$ cat config.mk
export PLATFORM = asap7
export DESIGN_NAME = dm_arbiter_flat
export DESIGN_NICKNAME = d
export VERILOG_FILES = /design/src/rtl/dm_arbiter_if.sv /design/src/rtl/dm_arbiter.sv /design/src/flat_wrapper.sv
export SDC_FILE = /design/constraint.sdc
export NUM_CORES = 1
export LEC_CHECK = 0
export ABC_AREA = 1
export BUFFER_PORTS_ARGS = -buffer_cell BUFx2_ASAP7_75t_R
export CAP_MARGIN = 15
export CORE_MARGIN = 2
export CORE_UTILIZATION = 53
export CORNER = BC
export CTS_CLUSTER_SIZE = 24
export DETAILED_ROUTE_END_ITERATION = 8
export HOLD_SLACK_MARGIN = 8.0
export PLACE_DENSITY = 0.87
export SYNTH_ARGS = -nofsm -noshare
export SYNTH_HDL_FRONTEND = slang
export SYNTH_SLANG_ARGS = --single-unit
$ cat constraint.sdc
# times in ps, capacitances in fF
create_clock -name clk -period 270 [get_ports clk]
set_input_delay 13.5 -clock clk [delete_from_list [all_inputs] [get_ports clk]]
set_output_delay 13.5 -clock clk [all_outputs]
set_load 2 [all_outputs]
$ cat src/rtl/dm_arbiter_if.sv
// rtl/dm_arbiter_if.sv - two-master request/ack bus plus data-memory port of dm_arbiter
interface dm_arbiter_if #(
  parameter int AW = 10,
  parameter int DW = 32
);
  logic          m0_req;
  logic          m0_we;
  logic [AW-1:0] m0_addr;
  logic [DW-1:0] m0_wdata;
  logic          m0_ack;
  logic [DW-1:0] m0_rdata;

  logic          m1_req;
  logic          m1_we;
  logic [AW-1:0] m1_addr;
  logic [DW-1:0] m1_wdata;
  logic          m1_ack;
  logic [DW-1:0] m1_rdata;

  logic [AW-1:0] dm_addr;
  logic [DW-1:0] dm_din;
  logic          dm_we;
  logic [DW-1:0] dm_dout;

  modport slave (
    input  m0_req, m0_we, m0_addr, m0_wdata,
    output m0_ack, m0_rdata,
    input  m1_req, m1_we, m1_addr, m1_wdata,
    output m1_ack, m1_rdata,
    output dm_addr, dm_din, dm_we,
    input  dm_dout
  );

  modport master (
    output m0_req, m0_we, m0_addr, m0_wdata,
    input  m0_ack, m0_rdata,
    output m1_req, m1_we, m1_addr, m1_wdata,
    input  m1_ack, m1_rdata,
    input  dm_addr, dm_din, dm_we,
    output dm_dout
  );
endinterface

$ cat src/rtl/dm_arbiter.sv
// rtl/dm_arbiter.sv - two-master data-memory arbiter; define DM_ARB_RR_EN for round-robin
module dm_arbiter #(
  parameter int AW = 10,
  parameter int DW = 32
) (
  input  logic         clk,
  input  logic         rst,
  dm_arbiter_if.slave  bus
);

  typedef enum logic [1:0] {IDLE, ACC, DONE} state_t;

  state_t        state;
  state_t        state_nxt;
  logic          owner;
  logic          grant;
  logic          any_req;
  logic          cmd_we;
  logic [AW-1:0] cmd_addr;
  logic [DW-1:0] cmd_wdata;
  logic [DW-1:0] m0_rdata_q;
  logic [DW-1:0] m1_rdata_q;

  assign any_req = bus.m0_req | bus.m1_req;

`ifdef DM_ARB_RR_EN
  logic last_owner;

  // On contention the master that did not win last time is favoured.
  always_comb begin
    grant = 1'b0;
    if (bus.m0_req && bus.m1_req) begin
      grant = ~last_owner;
    end else begin
      grant = ~bus.m0_req;
    end
  end

  always_ff @(posedge clk or posedge rst) begin
    if (rst) begin
      last_owner <= 1'b1;
    end else if (state == IDLE && any_req) begin
      last_owner <= grant;
    end
  end
`else
  always_comb begin
    grant = ~bus.m0_req;
  end
`endif

  always_comb begin
    state_nxt = state;
    case (state)
      IDLE:    if (any_req) state_nxt = ACC;
      ACC:     state_nxt = DONE;
      DONE:    state_nxt = IDLE;
      default: state_nxt = IDLE;
    endcase
  end

  always_ff @(posedge clk or posedge rst) begin
    if (rst) begin
      state <= IDLE;
    end else begin
      state <= state_nxt;
    end
  end

  always_ff @(posedge clk or posedge rst) begin
    if (rst) begin
      owner     <= 1'b0;
      cmd_we    <= 1'b0;
      cmd_addr  <= '0;
      cmd_wdata <= '0;
    end else if (state == IDLE && any_req) begin
      owner     <= grant;
      cmd_we    <= grant ? bus.m1_we    : bus.m0_we;
      cmd_addr  <= grant ? bus.m1_addr  : bus.m0_addr;
      cmd_wdata <= grant ? bus.m1_wdata : bus.m0_wdata;
    end
  end

  always_ff @(posedge clk or posedge rst) begin
    if (rst) begin
      m0_rdata_q <= '0;
      m1_rdata_q <= '0;
    end else if (state == ACC && !cmd_we) begin
      if (owner) begin
        m1_rdata_q <= bus.dm_dout;
      end else begin
        m0_rdata_q <= bus.dm_dout;
      end
    end
  end

  // Write enable is state-decoded so an async reset in ACC kills it at once.
  assign bus.dm_addr  = cmd_addr;
  assign bus.dm_din   = cmd_wdata;
  assign bus.dm_we    = (state == ACC) && cmd_we;
  assign bus.m0_ack   = (state == DONE) && !owner;
  assign bus.m1_ack   = (state == DONE) && owner;
  assign bus.m0_rdata = m0_rdata_q;
  assign bus.m1_rdata = m1_rdata_q;

endmodule

$ cat src/flat_wrapper.sv
// flat-port wrapper written by rule: the top's interface ports become plain ports
module dm_arbiter_flat 
#(
  parameter int AW = 10,
  parameter int DW = 32
)
  (clk, rst, bus_m0_req, bus_m0_we, bus_m0_addr, bus_m0_wdata, bus_m0_ack, bus_m0_rdata, bus_m1_req, bus_m1_we, bus_m1_addr, bus_m1_wdata, bus_m1_ack, bus_m1_rdata, bus_dm_addr, bus_dm_din, bus_dm_we, bus_dm_dout);
  dm_arbiter_if #(.AW(AW), .DW(DW)) bus_i ();
  input  logic clk;
  input  logic rst;
  input wire logic [$bits(bus_i.m0_req)-1:0] bus_m0_req;
  input wire logic [$bits(bus_i.m0_we)-1:0] bus_m0_we;
  input wire logic [$bits(bus_i.m0_addr)-1:0] bus_m0_addr;
  input wire logic [$bits(bus_i.m0_wdata)-1:0] bus_m0_wdata;
  output wire logic [$bits(bus_i.m0_ack)-1:0] bus_m0_ack;
  output wire logic [$bits(bus_i.m0_rdata)-1:0] bus_m0_rdata;
  input wire logic [$bits(bus_i.m1_req)-1:0] bus_m1_req;
  input wire logic [$bits(bus_i.m1_we)-1:0] bus_m1_we;
  input wire logic [$bits(bus_i.m1_addr)-1:0] bus_m1_addr;
  input wire logic [$bits(bus_i.m1_wdata)-1:0] bus_m1_wdata;
  output wire logic [$bits(bus_i.m1_ack)-1:0] bus_m1_ack;
  output wire logic [$bits(bus_i.m1_rdata)-1:0] bus_m1_rdata;
  output wire logic [$bits(bus_i.dm_addr)-1:0] bus_dm_addr;
  output wire logic [$bits(bus_i.dm_din)-1:0] bus_dm_din;
  output wire logic [$bits(bus_i.dm_we)-1:0] bus_dm_we;
  input wire logic [$bits(bus_i.dm_dout)-1:0] bus_dm_dout;
  assign bus_i.m0_req = bus_m0_req;
  assign bus_i.m0_we = bus_m0_we;
  assign bus_i.m0_addr = bus_m0_addr;
  assign bus_i.m0_wdata = bus_m0_wdata;
  assign bus_m0_ack = bus_i.m0_ack;
  assign bus_m0_rdata = bus_i.m0_rdata;
  assign bus_i.m1_req = bus_m1_req;
  assign bus_i.m1_we = bus_m1_we;
  assign bus_i.m1_addr = bus_m1_addr;
  assign bus_i.m1_wdata = bus_m1_wdata;
  assign bus_m1_ack = bus_i.m1_ack;
  assign bus_m1_rdata = bus_i.m1_rdata;
  assign bus_dm_addr = bus_i.dm_addr;
  assign bus_dm_din = bus_i.dm_din;
  assign bus_dm_we = bus_i.dm_we;
  assign bus_i.dm_dout = bus_dm_dout;
  dm_arbiter #(.AW(AW), .DW(DW)) u_core (.clk(clk), .rst(rst), .bus(bus_i));
endmodule
==> impl_metrics.json, run 1 <==
{
  "path_class": "flop to flop",
  "die_w_um": 17.4,
  "hold_viol_final": 0,
  "wl_m3_um": 1630,
  "fillers": 588,
  "clock_latency_ps": 51,
  "layout.nets": 1495,
  "finalCritPeriodShare": 0.968,
  "r2r-end": "u_core.bus.m1_rdata[13]$_DFFE_PP0P_",
  "power_density_nw_per_um2": 27000,
  "hold_path_class": "input port to asynchronous set/reset pin",
  "rsz0062_at_grt": "false",
  "reg2reg_slack_ps": 9,
  "tns_ps": 0,
  "relSlewSlack": 0.224,
  "multi_input_area_um2": 41.0,
  "max_freq_ghz": 3.83,
  "wl_um": 3330,
  "yosys_warnings": 1,
  "clkPwrFrac": 0.089,
  "final_cells": 1475,
  "place_inst": 1088,
  "synth_area_um2": 95.2,
  "htree_levels": 3,
  "dp_hpwl_um": 1600,
  "area_growth_pct": 51.7,
  "path_clk_slew_ps": 24,
  "drive_gt1_frac": 0.460,
  "via_per_inst": 6.29,
  "synth_cells": 688,
  "power.switching_mw": 1.76,
  "die_y_um": 17.4,
  "cts-root-buf": "BUFx4",
  "worstPathCellList": "NAND3x2, BUFx24, NOR3x1, BUFx2, NOR2x1",
  "route.m4.wl_um": 602,
  "gp_congestion": 0.552,
  "cts_buffer_depth": 2,
  "routedWlPerCell_um": 2.26,
  "pwr-share-comb": 0.599,
  "cp-start-kind": "flop",
  "setup_viol_count_final": 0,
  "highest_layer": "M7",
  "clkSinkCount": 110,
  "yosysSeqAreaShare": 0.438,
  "avgSynthCellArea_um2": 0.138,
  "start_util": 0.539,
  "skew_ps": 4.78,
  "final_cell_mix": "BUFx2, NOR2x1, INVx1",
  "io_buffers": 230,
  "register_area_um2": 41.7,
  "dr.pass1.iters": 4,
  "p_leak_nw": 66.8,
  "vdd_drop_max_v": 0.00886,
  "r2r_cells": 5,
  "slowest_stage": "DFFASRHQNx1",
  "arrival_ps": 299,
  "drc": 0,
  "antenna_cells": 0,
  "slew_viol_final": 0,
  "cts_made_buffers": 9,
  "cap_viol_max_count": 0,
  "grt_first_pass_wirelength_um": 4000,
  "swShare": 0.452,
  "drtIter0Drc": 198,
  "rr_startpoint": "u_core.state[1]$_DFFE_PP0P_",
  "post-cts-setup-buffers": 0,
  "min_period_ps": 261,
  "worst_pin_slew_ps": 248,
  "vias": 9278,
  "seq_power_share": 0.312,
  "grt_max_degree": 111,
  "wl_m2_um": 923,
  "rows": 49,
  "core_um2": 176,
  "layout_commonest_cell": "BUFx2",
  "grt_pass1_vias": 7774,
  "grt_overflow_total": 0,
  "intPower_mw": 2.14,
  "critical_path.max_fanout": 64,
  "synth_cell_types": 21,
  "ys_ff_latch": 110,
  "cts_tree": "done",
  "end_kind": "flop",
  "grt_use_total": 0.102,
  "antenna_left": 0,
  "cpPeakStageDelay_ps": 64,
  "die_area_um2": 303,
  "required_ps": 308,
  "outcome": "completed",
  "io_pins": 231
}
[cell usage after synthesis]
library cell | instances | area share
TIEHIx1 | 1 | 0.00046
BUFx2 | 17 | 0.013
INVx1 | 153 | 0.070
NAND3x2 | 1 | 0.0031
INVx3 | 1 | 0.00077
AND3x1 | 2 | 0.0018
BUFx4f | 1 | 0.0012
DFFASRHQNx1 | 110 | 0.44
AOI21x1 | 108 | 0.13
BUFx3 | 11 | 0.010
NOR2x1 | 153 | 0.14
BUFx12f | 6 | 0.017
NAND2x1 | 1 | 0.00092
BUFx4 | 1 | 0.0011
BUFx6f | 10 | 0.015
BUFx8 | 1 | 0.0018
NAND2x2 | 1 | 0.0015
AO21x1 | 43 | 0.040
NOR2x2 | 2 | 0.0031
NOR3x1 | 64 | 0.11
INVx2 | 1 | 0.00061
[cell type report]
type,instances,share of cell area
Clock buffer,13,0.0106
Clock inverter,2,0.00121
Inverter,155,0.0475
Multi-Input combinational cell,375,0.284
Sequential cell,110,0.289
Tap cell,98,0.0198
Tie cell,110,0.0333
Timing Repair Buffer,612,0.315
[registers in the layout, summed over array words and instances, names as in the netlist]
| register | count |
|---|---|
| u_core.state | 2 |
| u_core.cmd_we | 1 |
| u_core.bus.dm_addr | 10 |
| u_core.bus.dm_din | 32 |
| u_core.bus.m1_rdata | 32 |
| u_core.owner | 1 |
| u_core.bus.m0_rdata | 32 |
[through the flow]
step           hold slack [ps]  worst slack (ps)  power, mW  utilization  area (um2)
5_1_grt                   3.21             0.554       4.02        0.818         144
4_1_cts                  -17.7              55.0       3.68        0.757         134
6_report                  2.88              8.74       3.90        0.818         144
2_1_floorplan             17.1              53.5       2.80            -         100
3_5_place_dp              33.0              73.8       3.21        0.655         116
3_3_place_gp              32.8              76.6       3.19        0.655         116
[cell families after synthesis]
logic type,share of synthesized area
flops,0.438
simple gates,0.259
buf+inv,0.131
other cells,0.000459
compound gates,0.172
[critical path, delay by kind of cell (launching register included)]
| family | cells | cell delay, ps |
|---|---|---|
| buffers and inverters | 2 | 48 |
| DFF | 1 | 64 |
| and+or+nand+nor | 3 | 58 |
[per-layer routing]
layer | vias to the layer above | GRT usage
M5 | 4 | 0.0272
M7 | - | 0
M6 | 2 | 0
M2 | 4732 | 0.192
M4 | 173 | 0.0699
M1 | 3340 | -
M3 | 1027 | 0.210
[how the worst max path moves through the flow]
stage / startpoint / end / slack (ps) / cells past startpoint
after floorplan: rst / u_core.bus.dm_addr[0]$_DFFE_PP0P_ / 53 / 1
after global placement: u_core.state[1]$_DFFE_PP0P_ / u_core.bus.dm_din[0]$_DFFE_PP0P_ / 77 / 5
after detailed placement: u_core.state[1]$_DFFE_PP0P_ / u_core.bus.dm_addr[5]$_DFFE_PP0P_ / 74 / 5
after CTS: u_core.owner$_DFFE_PP0P_ / bus_m0_ack / 55 / 3
after global routing: u_core.state[1]$_DFFE_PP0P_ / u_core.bus.m1_rdata[13]$_DFFE_PP0P_ / 0.6 / 5
final: u_core.state[1]$_DFFE_PP0P_ / u_core.bus.m1_rdata[13]$_DFFE_PP0P_ / 9 / 5
[power groups by stage]
| stage | clock (mW) | sequential (mW) | combinational (mW) |
|---|---|---|---|
| 2_1_floorplan | 0 | 1.21 | 1.59 |
| 3_3_place_gp | 0 | 1.22 | 1.97 |
| 3_5_place_dp | 0 | 1.22 | 1.99 |
| 4_1_cts | 0.346 | 1.20 | 2.13 |
| 5_1_grt | 0.360 | 1.23 | 2.43 |
| 6_report | 0.346 | 1.22 | 2.34 |
[what timing repair did]
item / in CTS / in global routing
gates resized for setup: 0 / 0
hold endpoints to repair: 217 / 103
hold buffers: 223 / 149
Note: power is estimated with default switching activity, not from simulation.
==> run 2: changes to the inputs <==
- ABC_AREA: 1 -> not set
- CORE_UTILIZATION: 53 -> 52
- PLACE_DENSITY: 0.87 -> 0.88
==> impl_metrics.json, run 2 <==
{
  "htree_levels": 3,
  "routedWlPerCell_um": 2.30,
  "cts_hold_buf": 206,
  "r2r-end": "u_core.bus.dm_din[18]$_DFFE_PP0P_",
  "setup_viol_count_final": 0,
  "max_freq_ghz": 4.18,
  "critical_path.max_fanout": 34,
  "grt_use_total": 0.120,
  "reg2reg_slack_ps": 33,
  "worstHoldStart": "bus_m1_wdata[15]",
  "worst_pin_slew_ps": 148,
  "synthAdderAreaFrac": 0,
  "dp_hpwl_um": 1650,
  "rows": 46,
  "antenna_cells": 0,
  "synth_cell_types": 20,
  "relSlewSlack": 0.538,
  "drive_gt1_frac": 0.481,
  "grt_pass1_vias": 7706,
  "place_inst": 1009,
  "holdWs_ps": 8.76,
  "io_pins": 231,
  "postLayoutSetupSlackWorst_ps": 30.9,
  "tns_ps": 0,
  "ys_ff_latch": 110,
  "place_ws_ps": 63.5,
  "cts_made_buffers": 9,
  "via_per_inst": 6.74,
  "antenna_left": 0,
  "synth_top_area_frac": 0.498,
  "area_growth_pct": 46.3,
  "synth_top_cell_by_area": "DFFASRHQNx1",
  "cp-start-kind": "flop",
  "avgSynthCellArea_um2": 0.136,
  "hold_viol_final": 0,
  "hold_depth": 6,
  "yosys.area_share.simple": 0.143,
  "power_density_nw_per_um2": 30300,
  "cts-root-buf": "BUFx4",
  "vdd_drop_max_v": 0.00857,
  "yosysSeqAreaShare": 0.498,
  "rr_startpoint": "u_core.state[1]$_DFFE_PP0P_",
  "yosys_warnings": 1,
  "layout.nets": 1264,
  "cts_resized": 0,
  "synth_flop_cell": "DFFASRHQNx1",
  "path_class": "flop to output port",
  "grt_first_pass_wirelength_um": 4270,
  "synth_xor_xnor_area_share": 0,
  "start_util": 0.536,
  "drc": 0,
  "core_um2": 156,
  "wl_m3_um": 1400,
  "final_cell_mix": "BUFx2, INVx1, DFFASRHQNx1, TIEHIx1, AOI21x1",
  "synth_area_um2": 83.7,
  "vias": 8348,
  "required_ps": 257,
  "clock_latency_ps": 51,
  "post-cts-setup-buffers": 0,
  "end_kind": "output port",
  "r2r_cells": 7,
  "skew_ps": 3.63,
  "cts_tree": "done",
  "slew_viol_final": 0,
  "highest_layer": "M6",
  "gp_congestion": 0.576,
  "io_buffers": 230,
  "layout_commonest_cell": "BUFx2",
  "synth_cells": 617,
  "path_clk_slew_ps": 26,
  "synth.area.top_cells": "DFFASRHQNx1, AOI21x1, INVx1, OA211x2, NAND2x1",
  "drtIter0Drc": 335,
  "grt_overflow_total": 0,
  "rsz0062_at_grt": "false",
  "arrival_ps": 226,
  "synth_compound_area_frac": 0.208,
  "min_period_ps": 239,
  "dr.pass1.iters": 4,
  "hold_path_class": "input port to flop",
  "fillers": 644,
  "critPathLaunch": "u_core.state[1]$_DFFE_PP0P_",
  "grt_max_degree": 111,
  "die_y_um": 16.7,
  "synthArstFlopShare": 1.00,
  "final_cells": 1239,
  "outcome": "completed",
  "synth.most_common_cell": "INVx1",
  "route.m4.wl_um": 472,
  "wl_m2_um": 789,
  "p_leak_nw": 58.7,
  "wl_um": 2850,
  "finalCritPeriodShare": 0.886,
  "die_w_um": 16.7,
  "cap_viol_max_count": 0,
  "synth_commonest_cells": "INVx1, DFFASRHQNx1, AOI21x1, NAND2x1, OA211x2",
  "hold-path-endpoint": "u_core.bus.dm_din[15]$_DFFE_PP0P_",
  "cts_buffer_depth": 2,
  "clkSinkCount": 110,
  "die_area_um2": 278,
  "synth_comb_area_leader": "compound AO/OA/AOI/OAI gates"
}
-- run 2: per-layer routing --
metal | up-vias | GRT usage
M7 | - | 0
M4 | 155 | 0.0649
M5 | 2 | 0.0551
M2 | 4329 | 0.228
M3 | 913 | 0.242
M6 | 0 | 0
M1 | 2949 | -
-- run 2: cells by family after synthesis --
| logic type | after synthesis |
|---|---|
| buffers and inverters | 239 |
| AOI/OAI and AO/OA | 153 |
| and+or+nand+nor | 114 |
| DFF | 110 |
| other | 1 |
-- run 2: area by class of cell --
cell class                      count  area (um2)  share of cell area
Timing Repair Buffer              457        33.9               0.277
Clock inverter                      5       0.481             0.00393
Inverter                          187        8.25              0.0674
Multi-Input combinational cell    267        29.3               0.239
Tie cell                          110        4.81              0.0393
Sequential cell                   110        41.7               0.340
Tap cell                           92        2.68              0.0219
Clock buffer                       11        1.33              0.0108
-- run 2: report_power, final --
group          switching, mW  total (mW)  internal (mW)
clock                  0.220       0.357          0.137
sequential             0.234        1.33           1.10
combinational           1.06        2.01          0.950
total                   1.52        3.71           2.19
-- run 2: through the flow --
step                      total power, mW  instance area [um2]  utilization
after floorplan                      2.56                 88.5            -
after global placement               2.98                  105        0.672
after detailed placement             3.00                  105        0.672
after CTS                            3.63                  122        0.780
after global routing                 3.82                  122        0.784
final                                3.71                  122        0.784
-- run 2: how the worst max path moves through the flow --
stage / to / cells after the start
2_1_floorplan: u_core.bus.dm_addr[0]$_DFFE_PP0P_ / 1
3_3_place_gp: u_core.bus.dm_din[20]$_DFFE_PP0P_ / 4
3_5_place_dp: u_core.bus.dm_din[22]$_DFFE_PP0P_ / 4
4_1_cts: bus_m1_ack / 4
5_1_grt: bus_m1_ack / 4
6_report: bus_m0_ack / 4
-- run 2: worst max-delay path, cell delays in order (launching register included) --
cell and delay [ps]:
DFFASRHQNx1 73, INVx1 19, BUFx3 37, AND3x1 27, BUFx2 17
==> run 3: changes to the inputs <==
- PLACE_DENSITY: 0.88 -> 0.83
==> impl_metrics.json, run 3 (synthesis gave the netlist of run 2 again) <==
{
  "critical_path.max_fanout": 44,
  "final_cells": 1240,
  "die_area_um2": 278,
  "dp_hpwl_um": 1700,
  "wl_m3_um": 1270,
  "area_growth_pct": 46.1,
  "outcome": "completed",
  "setup_viol_count_final": 0,
  "gp_congestion": 0.567,
  "p_leak_nw": 58.5,
  "clock_latency_ps": 50,
  "drc": 0,
  "drive_gt1_frac": 0.482,
  "rsz0062_at_grt": "false",
  "place_inst": 1012,
  "critPathLaunch": "u_core.state[1]$_DFFE_PP0P_",
  "rows": 46,
  "end_kind": "flop",
  "antenna_left": 0,
  "tns_ps": 0,
  "arrival_ps": 282,
  "cts-root-buf": "BUFx4",
  "final_cell_mix": "BUFx2, INVx1, DFFASRHQNx1, TIEHIx1, AOI21x1",
  "via_per_inst": 6.53,
  "cts_tree": "done",
  "drtIter0Drc": 329,
  "route.m4.wl_um": 487,
  "cap_viol_max_count": 0,
  "skew_ps": 3.19,
  "start_util": 0.536,
  "layout_commonest_cell": "BUFx2",
  "cts_buffer_depth": 2,
  "min_period_ps": 245,
  "layout.nets": 1265,
  "grt_max_degree": 71,
  "cts_made_buffers": 9,
  "hold_path_class": "input port to flop",
  "grt_pass1_vias": 7663,
  "place_ws_ps": 59.8,
  "die_y_um": 16.7,
  "cp-start-kind": "flop",
  "design_area_um2": 122,
  "postLayoutSetupSlackWorst_ps": 25.1,
  "wl_m2_um": 757,
  "relSlewSlack": 0.579,
  "slew_viol_final": 0,
  "placed_area_um2": 105,
  "worstHoldStart": "bus_dm_dout[12]",
  "routedWlPerCell_um": 2.15,
  "wl_um": 2670,
  "finalCritPeriodShare": 0.907,
  "fillers": 738,
  "grt_first_pass_wirelength_um": 4070,
  "path_class": "flop to flop",
  "dr.pass1.iters": 4,
  "io_buffers": 230,
  "grt_overflow_total": 0,
  "hold_viol_final": 0,
  "cts_resized": 0,
  "antenna_cells": 0,
  "power_density_nw_per_um2": 30000,
  "path_clk_slew_ps": 24,
  "required_ps": 307,
  "htree_levels": 3,
  "vias": 8094,
  "clkSinkCount": 110,
  "worst_pin_slew_ps": 135,
  "die_w_um": 16.7,
  "io_pins": 231,
  "grt_use_total": 0.113,
  "core_um2": 156,
  "p_total_mw": 3.67,
  "rr_startpoint": "u_core.state[1]$_DFFE_PP0P_",
  "max_freq_ghz": 4.08,
  "vdd_drop_max_v": 0.00751
}
## run 3: final timing paths
kind	cells past startpoint	slack [ps]	end
min in group asynchronous	4	11	u_core.bus.dm_addr[3]$_DFFE_PP0P_
hold reg to reg	1	39	u_core.bus.m0_rdata[6]$_DFFE_PP0P_
setup / recovery	7	25	u_core.bus.dm_din[25]$_DFFE_PP0P_
max in group asynchronous	5	175	u_core.owner$_DFFE_PP0P_
setup reg to reg	7	25	u_core.bus.dm_din[25]$_DFFE_PP0P_
hold / removal	5	11	u_core.bus.m0_rdata[12]$_DFFE_PP0P_
## run 3: critical path, cell delays in order (launching register included)
cell and delay (ps):
DFFASRHQNx1 73, AND2x4 30, OAI21x1 11, INVx5 19, OA211x2 43, BUFx2 15, AOI21x1 8, BUFx2 17
## run 3: metal layers
metal,vias up,share of wire,global-route usage
M6,0,0,0
M7,-,0,0
M1,2951,-,-
M2,4226,0.28,0.215
M5,0,0.058,0.0450
M4,147,0.18,0.0730
M3,770,0.48,0.224
## run 3: cell type report
class	count	area, um2	area share
tie	110	4.81	0.0393
tap	92	2.68	0.0219
multi-input combinational	267	29.3	0.240
clock buffer	12	1.46	0.0119
inverter	187	8.25	0.0675
timing repair buffer	458	33.7	0.276
sequential	110	41.7	0.341
clock inverter	4	0.335	0.00274
## run 3: power by group
group          internal, mW  leakage, nW  total [mW]  switching, mW
clock network         0.144         1.43       0.352          0.207
registers              1.10         13.5        1.32          0.222
logic                 0.950         43.6        1.99           1.04
total                  2.19         58.5        3.67           1.47
## run 3: repair_timing
action | 4_1_cts | 5_1_grt
setup buffers | 0 | 0
endpoints found under the hold margin | 143 | 10
hold buffers | 206 | 6
## run 3: stage by stage
stage,utilization,hold slack [ps]
floorplan,-,15.5
global placement,0.672,31.0
detailed placement,0.672,32.2
CTS,0.780,1.00
global route,0.783,8.12
finish,0.783,10.8
